==> src/rtl/adc_sequencer.sv <==
// Round-robin SAR ADC channel sequencer: settles the mux, runs an oversampled burst of
// conversions per channel, averages them and hands the result out over a valid/ready port.
module adc_sequencer #(
  parameter int unsigned Resolution    = 8,
  parameter int unsigned NCh           = 4,
  parameter int unsigned SettleCycles  = 4,
  parameter int unsigned TimeoutCycles = 64
) (
  input  logic                    clk_i,
  input  logic                    rst_ni,
  input  logic                    enable_i,
  input  logic [NCh-1:0]          ch_mask_i,
  input  logic [1:0]              osr_log2_i,
  input  logic                    clear_err_i,
  output logic                    adc_start_o,
  input  logic                    adc_rdy_i,
  input  logic [Resolution-1:0]   adc_result_i,
  output logic [$clog2(NCh)-1:0]  mux_sel_o,
  output logic                    valid_o,
  input  logic                    ready_i,
  output logic [Resolution-1:0]   data_o,
  output logic [$clog2(NCh)-1:0]  ch_o,
  output logic                    busy_o,
  output logic                    err_o
);

  localparam int unsigned ChW  = $clog2(NCh);
  localparam int unsigned AccW = Resolution + 3;
  localparam int unsigned TMax = (SettleCycles > TimeoutCycles) ? SettleCycles : TimeoutCycles;
  localparam int unsigned TW   = $clog2(TMax + 1);

  typedef enum logic [2:0] {StIdle, StSettle, StStart, StWait, StOutput} state_e;

  state_e                state_q;
  logic [ChW-1:0]        last_q, mux_sel_q, ch_q;
  logic [1:0]            osr_q;
  logic [AccW-1:0]       acc_q;
  logic [3:0]            cnt_q;
  logic [TW-1:0]         timer_q;
  logic                  rdy_q, start_q, valid_q, err_q;
  logic [Resolution-1:0] data_q;

  logic [ChW-1:0]        next_ch, idx;
  logic                  found;
  logic                  rdy_edge;
  logic [AccW-1:0]       acc_sum;
  logic [3:0]            cnt_inc, burst_len;

  // First enabled channel strictly after the last served one, wrapping at NCh-1.
  always_comb begin
    next_ch = last_q;
    idx     = '0;
    found   = 1'b0;
    for (int unsigned i = 1; i <= NCh; i++) begin
      idx = ChW'((32'(last_q) + i) % NCh);
      if (!found && ch_mask_i[idx]) begin
        next_ch = idx;
        found   = 1'b1;
      end
    end
  end

  always_comb begin
    rdy_edge  = adc_rdy_i & ~rdy_q;
    acc_sum   = acc_q + AccW'(adc_result_i);
    cnt_inc   = cnt_q + 4'd1;
    burst_len = 4'd1 << osr_q;
  end

  always_ff @(posedge clk_i or negedge rst_ni) begin
    if (!rst_ni) begin
      state_q   <= StIdle;
      last_q    <= ChW'(NCh - 1);
      mux_sel_q <= '0;
      ch_q      <= '0;
      osr_q     <= '0;
      acc_q     <= '0;
      cnt_q     <= '0;
      timer_q   <= '0;
      rdy_q     <= 1'b0;
      start_q   <= 1'b0;
      valid_q   <= 1'b0;
      err_q     <= 1'b0;
      data_q    <= '0;
    end else begin
      rdy_q <= adc_rdy_i;
      // A timeout later in this block overrides the clear.
      if (clear_err_i) err_q <= 1'b0;
      unique case (state_q)
        StIdle: begin
          if (enable_i && found) begin
            state_q   <= StSettle;
            mux_sel_q <= next_ch;
            osr_q     <= osr_log2_i;
            acc_q     <= '0;
            cnt_q     <= '0;
            timer_q   <= '0;
          end
        end
        StSettle: begin
          if (timer_q == TW'(SettleCycles - 1)) begin
            timer_q <= '0;
            start_q <= 1'b1;
            state_q <= StStart;
          end else begin
            timer_q <= timer_q + TW'(1);
          end
        end
        StStart: begin
          start_q <= 1'b0;
          timer_q <= '0;
          state_q <= StWait;
        end
        StWait: begin
          if (rdy_edge) begin
            acc_q   <= acc_sum;
            cnt_q   <= cnt_inc;
            timer_q <= '0;
            if (cnt_inc == burst_len) begin
              valid_q <= 1'b1;
              data_q  <= Resolution'(acc_sum >> osr_q);
              ch_q    <= mux_sel_q;
              state_q <= StOutput;
            end else begin
              start_q <= 1'b1;
              state_q <= StStart;
            end
          end else if (timer_q == TW'(TimeoutCycles - 1)) begin
            // Burst is dropped; the channel still counts as served.
            err_q   <= 1'b1;
            last_q  <= mux_sel_q;
            timer_q <= '0;
            state_q <= StIdle;
          end else begin
            timer_q <= timer_q + TW'(1);
          end
        end
        StOutput: begin
          if (ready_i) begin
            valid_q <= 1'b0;
            last_q  <= mux_sel_q;
            state_q <= StIdle;
          end
        end
        default: state_q <= StIdle;
      endcase
    end
  end

  assign adc_start_o = start_q;
  assign mux_sel_o   = mux_sel_q;
  assign valid_o     = valid_q;
  assign data_o      = data_q;
  assign ch_o        = ch_q;
  assign busy_o      = (state_q != StIdle);
  assign err_o       = err_q;

endmodule

==> config.mk <==
export PLATFORM = ihp-sg13g2
export DESIGN_NAME = adc_sequencer
export DESIGN_NICKNAME = d
export VERILOG_FILES = /design/src/rtl/adc_sequencer.sv
export SDC_FILE = /design/constraint.sdc
export NUM_CORES = 1
export LEC_CHECK = 0
export CAP_MARGIN = 20
export CELL_PAD_IN_SITES_DETAIL_PLACEMENT = 0
export CELL_PAD_IN_SITES_GLOBAL_PLACEMENT = 1
export CORE_MARGIN = 20
export CORE_UTILIZATION = 40
export DETAILED_ROUTE_END_ITERATION = 7
export DONT_BUFFER_PORTS = 1
export MAX_ROUTING_LAYER = Metal4
export PLACE_DENSITY = 0.79
export SLEW_MARGIN = 20
export SYNTH_ARGS = -nofsm -noshare
export SYNTH_HDL_FRONTEND = slang
export SYNTH_SLANG_ARGS = --single-unit
==> constraint.sdc <==
create_clock -name clk_i -period 1.8 [get_ports clk_i]
set_input_delay 0.18 -clock clk_i [delete_from_list [all_inputs] [get_ports clk_i]]
set_output_delay 0.18 -clock clk_i [all_outputs]
set_load 0.005 [all_outputs]
=== Word-level counts from Yosys, hierarchy flattened ===
Index checks and enable logic that the tools add are counted.

* Register bits after elaboration: 45
* Input bits: 20
* Output and inout bits: 16
* Word-level logic and storage cells: 115

* Add/sub/neg operators: 7
* Order comparisons: 4
* Equal/unequal tests: 16
* Shift-type cells: 2
* Mux-type cells: 50
* Bitwise logic cells: 2
* Reduce and logical (&&, ||, !) cells: 21

{| class="wikitable"
|+ Operator list
! kind !! number
|-
| 7-bit 2-to-1 mux || 4
|-
| 7-bit case mux with 4 select lines || 1
|-
| 11-bit 2-to-1 mux || 2
|-
| 11-bit case mux with 2 select lines || 1
|-
| 1-bit 2-to-1 mux || 18
|-
| 3-bit 2-to-1 mux || 6
|-
| 2-bit != test (second input constant) || 8
|-
| 4-bit AND reduction || 4
|-
| 3-bit case mux with 5 select lines || 1
|-
| 2-bit 2-to-1 mux || 7
|-
| 2-bit by 3-bit less-than comparator with 1-bit output (second input constant) || 4
|-
| 11-bit by 8-bit adder with 11-bit output || 1
|-
| 11-bit by 2-bit right shift with 8-bit output || 1
|-
| 1-bit binary-select mux with 2-bit select || 4
|-
| 4-bit 2-to-1 mux || 2
|-
| 4-bit case mux with 2 select lines || 1
|-
| 7-bit by 1-bit adder with 7-bit output (second input constant) || 1
|-
| 7-bit by 2-bit == test with 1-bit output (second input constant) || 1
|-
| 7-bit by 6-bit == test with 1-bit output (second input constant) || 1
|-
| 3-bit by 2-bit == test with 1-bit output (second input constant) || 2
|-
| 3-bit AND reduction || 2
|-
| 3-bit nonzero test || 2
|-
| 2-bit by 1-bit adder with 2-bit output (second input constant) || 2
|-
| 2-bit adder (second input constant) || 2
|-
| 17 further kinds || 24
|}

=== Longest topological paths before layout ===
Gate-level depths: netlist (run 1).

* Depth after elaboration: 16
* Mapped depth: 11
* Depth with buffers taken out: 9

=== Worst setup path after synthesis (run 1) ===
Ideal clock, no wire load.

* Path type: register -> register
* Start point: register acc_q[0]
* End point: register data_q[6] (netlist: data_o[6])
* Library setup time: 0.128 ns
* Arrival time: 1.405 ns
* Required time: 1.672 ns
* Slack: 0.267 ns
* Cell stages (with the launch flop): 11
* Path buffers: 1
* Cell sequence: dfrbpq_1 a21oi_2 o21ai_1 a21oi_2 a21o_1 o21ai_1 a221oi_1 buf_4 mux2_1 nand3_1 o21ai_1

* Longest elaborated chain between the ends: 2

{| class="wikitable"
|+ Ends and longest elaborated chain
! what !! RTL line !! source
|-
| start: declaration || 37 || <nowiki>logic [AccW-1:0] acc_q;</nowiki>
|-
| start signal: assignment || 116 || <nowiki>acc_q <= acc_sum;</nowiki>
|-
| 11-bit by 8-bit adder with 11-bit output || 65 || <nowiki>acc_sum = acc_q + AccW'(adc_result_i);</nowiki>
|-
| 11-bit by 2-bit right shift with 8-bit output || 121 || <nowiki>data_q <= Resolution'(acc_sum >> osr_q);</nowiki>
|-
| end signal: assignment || 121 ||
|-
| end: declaration || 41 || <nowiki>logic [Resolution-1:0] data_q;</nowiki>
|}

No other way between the ends.
A chain may end at the register's enable or synchronous reset.

=== Worst setup path after layout (run 1) ===
* Start point: register acc_q[0]
* End point: register data_q[5] (netlist: data_o[5])

The elaborated chain is that of the path after synthesis.

==> results of run 1 <==
==> per-stage QoR <==
step	hold slack (ns)	setup WS [ns]
2_1_floorplan	0.2122	0.2670
3_3_place_gp	0.2127	0.1548
3_5_place_dp	0.2127	0.1124
4_1_cts	0.01708	0.09063
5_1_grt	0.004558	0.01354
6_report	0.03226	0.1997
==> metal layers <==
metal | wire length, um | vias to the layer above
Metal5 | 0 | -
Metal3 | 4376 | 34
Metal4 | 118 | 0
Metal2 | 5394 | 1187
Metal1 | - | 1414
==> worst max-delay path: stages, from the launching register on <==
cell	delay, ns
dfrbpq_2	0.23
a21oi_2	0.07
o21ai_1	0.17
a21oi_2	0.12
buf_1	0.14
a221oi_1	0.17
or4_1	0.15
nand2_1	0.11
o21ai_1	0.08
nand4_1	0.13
a22oi_1	0.10
==> power breakdown <==
part | total, uW | switching (uW) | internal [uW]
Sequential | 2070 | 259 | 1810
Clock | 413 | 223 | 189
Combinational | 1450 | 829 | 618
==> worst paths after layout <==
check / end / slack [ns] / depth (start not counted)
hold reg to reg: data_o[3] / 0.31 / 2
setup reg to reg: data_o[5] / 0.20 / 10
setup / recovery: data_o[5] / 0.20 / 10
hold / removal: err_o / 0.03 / 1
min in group asynchronous: timer_q[3] / 0.05 / 0
max in group asynchronous: state_q[0] / 1.70 / 0
==> state kept, by name, indices dropped and copies added (netlist names) <==
signal and cells:
acc_q 11, data_o 8, timer_q 7, cnt_q 4, state_q 3, ch_o 2, last_q 2, mux_sel_o 2
osr_q 2, adc_start_o 1, err_o 1, rdy_q 1, valid_o 1
==> placed cells by master (no fill, tap or decap), drive strengths merged <==
cell,n
xor2,6
nor2b,9
a221oi,7
nor2,39
nand2b,12
o21ai,59
dfrbpq,45
a21o,7
xnor2,16
and3,3
nor4,3
nand2,47
and2,10
buf,31
nand4,7
mux2,9
nand3,16
nor3,7
a21oi,31
a22oi,5
or4,1
dlygate4sd3,1
or2,7
nand3b,2
or3,5
inv,21
==> cell type report <==
cell class | instances | share of cell area
multi-input combinational | 308 | 0.5315
clock buffer | 9 | 0.02328
inverter | 18 | 0.01746
clock inverter | 3 | 0.002910
sequential | 45 | 0.3931
timing repair buffer | 23 | 0.03168
==> timing repair <==
action / CTS / global route
endpoints found under the setup margin: 0 / 4
hold buffers: 1 / 0
resized for setup: 0 / 1
setup buffers: 0 / 1
hold endpoints to repair: 1 / 0
==> cell families (layout without fill, tap and decap cells) <==
family | count (synthesis) | in the layout | share of synthesized area
simple gates | 168 | 168 | 0.2640
buf+inv | 33 | 53 | 0.04093
flops | 45 | 45 | 0.4076
xor+xnor | 22 | 22 | 0.05904
mux | 9 | 9 | 0.03019
compound gates | 109 | 109 | 0.1982
==> flow_summary.toml, run 1 <==
[logic_synthesis]
dominantRegCellSynth = "dfrbpq_1"
ys_ff_latch = 45
syn_area_per_cell_um2 = 14.01
syn_area_mm2 = 0.005409
netlist_instances = 386
ys_seq_area_frac = 0.4076
yosysTopAreaCell = "dfrbpq_1"
yosysMostFrequentCell = "o21ai_1"
synth_fp_nets = 406
netlist.area_leader.share = 0.4076
yosysUniqueCellTypes = 27
synth.area.top_cells = "dfrbpq_1 (41%), o21ai_1 (9.9%), nand2_1 (6.3%), nor2_1 (5.2%), a21oi_1 (4.9%)"
synth_commonest_cells = "o21ai_1 (59), nand2_1 (47), dfrbpq_1 (45), nor2_1 (39), a21oi_1 (29)"
synth-warning-count = 1

[finish]
drive_above_1_share = 0.03202
fin_nets = 425
fin_cells = 406
design_area_mm2 = 0.005612
multi_input_area_mm2 = 0.002983
utilization = 0.4278
antenna_cells = 0
seq_area_mm2 = 0.002206
fill_cells = 832
area_growth_pct = 3.757

[global_routing]
grt.overflow.total = 0
grt_pass1_wl_um = 16130
grt_busiest_layer = "Metal2"
track_usage = 0.08012
grtUsagemetal4 = 0
grt_max_degree = 46
grt.metal3_usage = 0.09265
antenna_found_initial = 0
use_metal2 = 0.1438
grt_pass1_vias = 2649

[place]
io_buffers = 0
gp_congestion = 0.6086
hpwlAfterDp_um = 7480
place_inst = 392
dpl_cell_area_mm2 = 0.005438

[timing]
period_minus_slack_ns = 1.600
drv_fanout = 0
fin_setup_tns_ns = 0
drv_slew = 0
slew_headroom = 0.8766
fmaxAchievable_ghz = 0.6249
post-route-period-util = 0.8890
setup_violations = 0
clock_skew_ns = 0.004429
rsz0062_at_grt = "false"
hold_violations = 0
worst_slew_pin_slew_ns = 0.3094

[setup_path]
path_class = "reg -> reg"
cp.required_ns = 1.90
cp-end-kind = "flop"
cp-start-kind = "flop"
crit_start = "acc_q[0]"
arrival_ns = 1.70
r2r-start = "acc_q[0]"
cp_max_fo = 6

[detailed_routing]
drtIter0Drc = 94
drc = 0
vias_per_cell = 6.490
final_antenna_net_count = 0
first_pass_iters = 4
wl_per_cell_um = 24.35
wirelength_um = 9888
num_vias = 2635

[die]
rows = 30
initial_utilization = 0.4123
fp.dieW_um = 156.3
core_area_mm2 = 0.01312
dieArea_mm2 = 0.02443
die_h_um = 156.3
io_pins = 36
taps = 0

[power]
p_total_uw = 3933
power.leakage_uw = 0.4857
power.density_mw_per_mm2 = 700.8
peakVddDrop_uv = 4715

[flow_run]
cap_violations = 0

[clocking]
path_clk_slew_ns = 0.05
htree_levels = 3
numClockSinks = 45
cts_buffer_depth = 2
cts_made_buffers = 9
tritoncts = "built"
clk_latency_ns = 0.23
root_buffer = "buf_4"

[status]
outcome = "finished clean"

[worst_hold_path]
min_path_type = "in -> reg"
holdCritStartpoint = "clear_err_i"
No activity file was read; power rests on OpenSTA's default activity.
==> run 2: changes to the inputs <==
--- a/config.mk
+++ b/config.mk
@@ -11,3 +11,3 @@
 export CORE_MARGIN = 20
-export CORE_UTILIZATION = 40
+export CORE_UTILIZATION = 30
 export DETAILED_ROUTE_END_ITERATION = 7
@@ -15,3 +15,3 @@
 export MAX_ROUTING_LAYER = Metal4
-export PLACE_DENSITY = 0.79
+export PLACE_DENSITY = 0.65
 export SLEW_MARGIN = 20
--- a/constraint.sdc
+++ b/constraint.sdc
@@ -3,2 +3,2 @@
 set_output_delay 0.18 -clock clk_i [all_outputs]
-set_load 0.005 [all_outputs]
+set_load 0.02 [all_outputs]
==> flow_summary.toml, run 2 (same netlist as run 1, synthesis figures left out) <==
[status]
outcome = "finished clean"

[die]
io_pins = 36
rows = 34
die_h_um = 174.3
initial_utilization = 0.3143
taps = 0
core_area_mm2 = 0.01721
dieArea_mm2 = 0.03037
fp.dieW_um = 174.3

[global_routing]
antenna_found_initial = 0
grt.overflow.total = 0
grt_pass1_vias = 2675
grt_pass1_wl_um = 17220
track_usage = 0.06806
grt_max_degree = 46

[clocking]
tritoncts = "built"
root_buffer = "buf_4"
numClockSinks = 45
cts_buffer_depth = 2
htree_levels = 3
cts-resized-gates = 0
clk_latency_ns = 0.23
cts_made_buffers = 9
path_clk_slew_ns = 0.05

[worst_hold_path]
min_delay_worst_endpoint = "state_q[2]"
holdPathStages = 1
holdCritStartpoint = "ready_i"
min_path_type = "in -> reg"

[setup_path]
worstPathCellList = "a21oi_2 > o21ai_1 > a21oi_2 > a21o_1 > o21ai_1 > buf_1 > a221oi_1 > buf_8 > mux2_1 > nand3_1 > o21ai_1"
rrSetupSlack_ns = 0.17
arrival_ns = 1.73
rr_worst_depth = 11
cp_max_fo = 7
path_common_cell = "o21ai_1"
r2r-start = "acc_q[0]"
path_class = "reg -> reg"
path_delay_family = "compound AO/OA/AOI/OAI gates"
r2r-end = "data_o[6]"
slowest_stage = "dfrbpq_1"
cp-end-kind = "flop"
worst-path-buf-inv = 2
slowest_delay_ns = 0.25
cp-start-kind = "flop"
cp.required_ns = 1.90

[detailed_routing]
metal3_length_um = 4867
drtIter0Drc = 127
wl_metal2_um = 5872
vias_per_cell = 6.457
drc = 0
first_pass_iters = 4
wirelength_um = 10780
final_antenna_net_count = 0
wl_per_cell_um = 26.35
num_vias = 2641
wl_metal4_um = 36

[finish]
final_common_cell = "o21ai_1"
area_growth_pct = 4.428
design_area_mm2 = 0.005648
antenna_cells = 0
largest_reg_flops = 11
fin_nets = 428
drive_above_1_share = 0.03178
top_register = "acc_q"
utilization = 0.3282
layout_common_cells = "o21ai_1 (59), nand2_1 (47), dfrbpq_1 (45)"

[timing]
post-route-period-util = 0.9073
drv_fanout = 0
period_minus_slack_ns = 1.633
fmaxAchievable_ghz = 0.6123
clock_skew_ns = 0.005351
slew_headroom = 0.8720
worst_slew_pin_slew_ns = 0.3208
setup_violations = 0
drv_slew = 0
hold_violations = 0

[place]
dpl_cell_area_mm2 = 0.005447
gp_congestion = 0.5955
hpwlAfterDp_um = 8109
io_buffers = 0

[power]
peakVddDrop_uv = 7067
power.density_mw_per_mm2 = 723.1
power.leakage_uw = 0.7346

[flow_run]
cap_violations = 0
-- run 2: layer usage --
metal / GRT usage / share of wire
Metal4: 0 / 0.0033
Metal2: 0.1227 / 0.54
Metal5: - / 0
Metal3: 0.07837 / 0.45
-- run 2: per-stage QoR --
step | hold slack [ns] | power (uW) | instances | worst slack, ns | setup TNS [ns]
after floorplan | 0.2122 | 3255 | 386 | 0.2670 | 0
after global placement | 0.2127 | 3623 | 393 | 0.1194 | 0
after detailed placement | 0.2127 | 3647 | 393 | 0.07574 | 0
after CTS | 0.02251 | 4078 | 406 | 0.05009 | 0
after global routing | 0.001257 | 4387 | 409 | -0.006181 | -0.006181
final | 0.03096 | 4084 | 409 | 0.1669 | 0
-- run 2: final cells by class --
type                    count  area [um^2]
fillers                  1171        11560
repair buffers             26        215.9
clock buffers               9        130.6
multi-input cells         308         2983
flip-flops and latches     45         2205
clock inverters             3        16.33
inverters                  18        97.98
-- run 2: report_power, final --
part	internal [uW]	switching, uW
registers	1810	326
logic	644	878
clock network	189	233
-- run 2: what timing repair did --
item                                    4_1_cts  5_1_grt
endpoints found under the setup margin        0        7
endpoints found under the hold margin         1        0
setup buffers                                 0        3
hold buffers                                  1        0
-- run 2: worst max path at each step --
stage | startpoint | to | depth (start not counted)
2_1_floorplan | acc_q[0] | data_o[6] | 10
3_3_place_gp | acc_q[0] | data_o[6] | 9
3_5_place_dp | acc_q[0] | data_o[6] | 9
4_1_cts | acc_q[0] | data_o[6] | 9
5_1_grt | acc_q[0] | data_o[6] | 11
6_report | acc_q[0] | data_o[6] | 11
==> run 3: changes to the inputs <==
- PLACE_DENSITY: 0.65 -> 0.64
==> flow_summary.toml, run 3 (same netlist as run 1, synthesis figures left out) <==
[status]
outcome = "finished clean"

[setup_path]
cp-start-kind = "flop"
slowest_stage = "dfrbpq_1"
r2r-start = "acc_q[1]"
cp.required_ns = 1.90
path_class = "reg -> reg"
r2r-end = "data_o[5]"
cp_max_fo = 5
cp-end-kind = "flop"
crit_start = "acc_q[1]"
arrival_ns = 1.71
worstPathCellList = "a21oi_2 > o21ai_1 > a21oi_2 > buf_1 > a221oi_1 > or4_1 > nand2_1 > o21ai_1 > nand4_1 > a22oi_1"
rrSetupSlack_ns = 0.19
worst-path-buf-inv = 1
path_delay_family = "compound AO/OA/AOI/OAI gates"
slowest_delay_ns = 0.24
rr_worst_depth = 10

[clocking]
tritoncts = "built"
cts-resized-gates = 0
clk_latency_ns = 0.23
path_clk_slew_ns = 0.05
root_buffer = "buf_4"
cts_buffer_depth = 2
htree_levels = 3
numClockSinks = 45
cts_made_buffers = 9

[timing]
fin_setup_tns_ns = 0
slew_headroom = 0.8666
hold_violations = 0
rsz0062_at_grt = "false"
drv_fanout = 0
period_minus_slack_ns = 1.605
worst_slew_pin_slew_ns = 0.3345
fmaxAchievable_ghz = 0.6229
finalWorstSetupSlack_ns = 0.1946
post-route-period-util = 0.8919
drv_slew = 0
clock_skew_ns = 0.004799
setup_violations = 0

[finish]
largest_reg_flops = 11
final_common_cell = "o21ai_1"
area_growth_pct = 4.428
fill_cells = 1162
top_register = "acc_q"
antenna_cells = 0
fin_nets = 429
layout_common_cells = "o21ai_1 (59), nand2_1 (47), dfrbpq_1 (45)"
drive_above_1_share = 0.02927

[worst_hold_path]
min_path_type = "in -> reg"
holdCritStartpoint = "ready_i"
holdPathStages = 1
min_delay_worst_endpoint = "state_q[2]"

[detailed_routing]
vias_per_cell = 6.466
final_antenna_net_count = 0
drtIter0Drc = 114
wl_per_cell_um = 25.55
first_pass_iters = 4
drc = 0
num_vias = 2651
wirelength_um = 10470

[place]
pre_cts_ws_ns = -0.01683
gp_congestion = 0.5886
hpwlAfterDp_um = 8039
io_buffers = 0

[global_routing]
grt.overflow.total = 0
grt_pass1_wl_um = 16940
grt_pass1_vias = 2718
antenna_found_initial = 0
grt_max_degree = 46
track_usage = 0.06619

[die]
taps = 0
io_pins = 36
dieArea_mm2 = 0.03037
initial_utilization = 0.3143
fp.dieW_um = 174.3
die_h_um = 174.3
rows = 34
core_area_mm2 = 0.01721

[flow_run]
cap_violations = 0

[power]
peakVddDrop_uv = 5069
power.density_mw_per_mm2 = 715.4
p_total_uw = 4041
power.leakage_uw = 0.7376
==> run 3: cell count changes in the layout (fill, tap and decap cells not counted) <==
cell,before,now
buf_1,23,24
buf_8,1,0
dlygate4sd3_1,1,2
==> run 3: metrics by stage <==
stage	hold WS (ns)	utilization	cell area [um^2]	instances
after floorplan	0.2122	-	5409	386
after global placement	0.2127	0.3164	5445	393
after detailed placement	0.2128	0.3164	5445	393
after CTS	0.01586	0.3264	5617	407
after global routing	0.01336	0.3282	5648	410
final	0.03164	0.3282	5648	410
==> run 3: how the worst max path moves through the flow <==
stage / end / slack (ns) / cells past startpoint
CTS: data_o[4] / 0.16 / 10
global route: data_o[3] / 0.03 / 10
global placement: data_o[6] / 0.07 / 9
detailed placement: data_o[6] / -0.02 / 9
floorplan: data_o[6] / 0.27 / 10
finish: data_o[5] / 0.19 / 10
==> run 3: what timing repair did <==
item / CTS / global route
setup buffers: 1 / 2
endpoints found under the setup margin: 1 / 2
pin swaps: 1 / 1
hold endpoints to repair: 1 / 1
hold buffers: 1 / 1
gates cloned: 0 / 0
==> run 3: report_power, final <==
group / switching (uW) / internal (uW)
logic: 865 / 625
registers: 324 / 1810
clock network: 224 / 189
total: 1410 / 2630
==> run 3: area by class of cell <==
type                            instances  area, um^2  area share
Multi-Input combinational cell        308        2983      0.5281
Sequential cell                        45        2205      0.3903
Timing Repair Buffer                   27       215.9     0.03823
Clock buffer                            9       130.6     0.02313
Inverter                               18       97.98     0.01735
Clock inverter                          3       16.33    0.002891
==> run 3: metal layers <==
metal	global-route usage	routed length, um	up-vias
Metal1	-	-	1423
Metal2	0.1184	5781	1199
Metal3	0.07690	4587	29
Metal4	0	106	0
Metal5	-	0	-
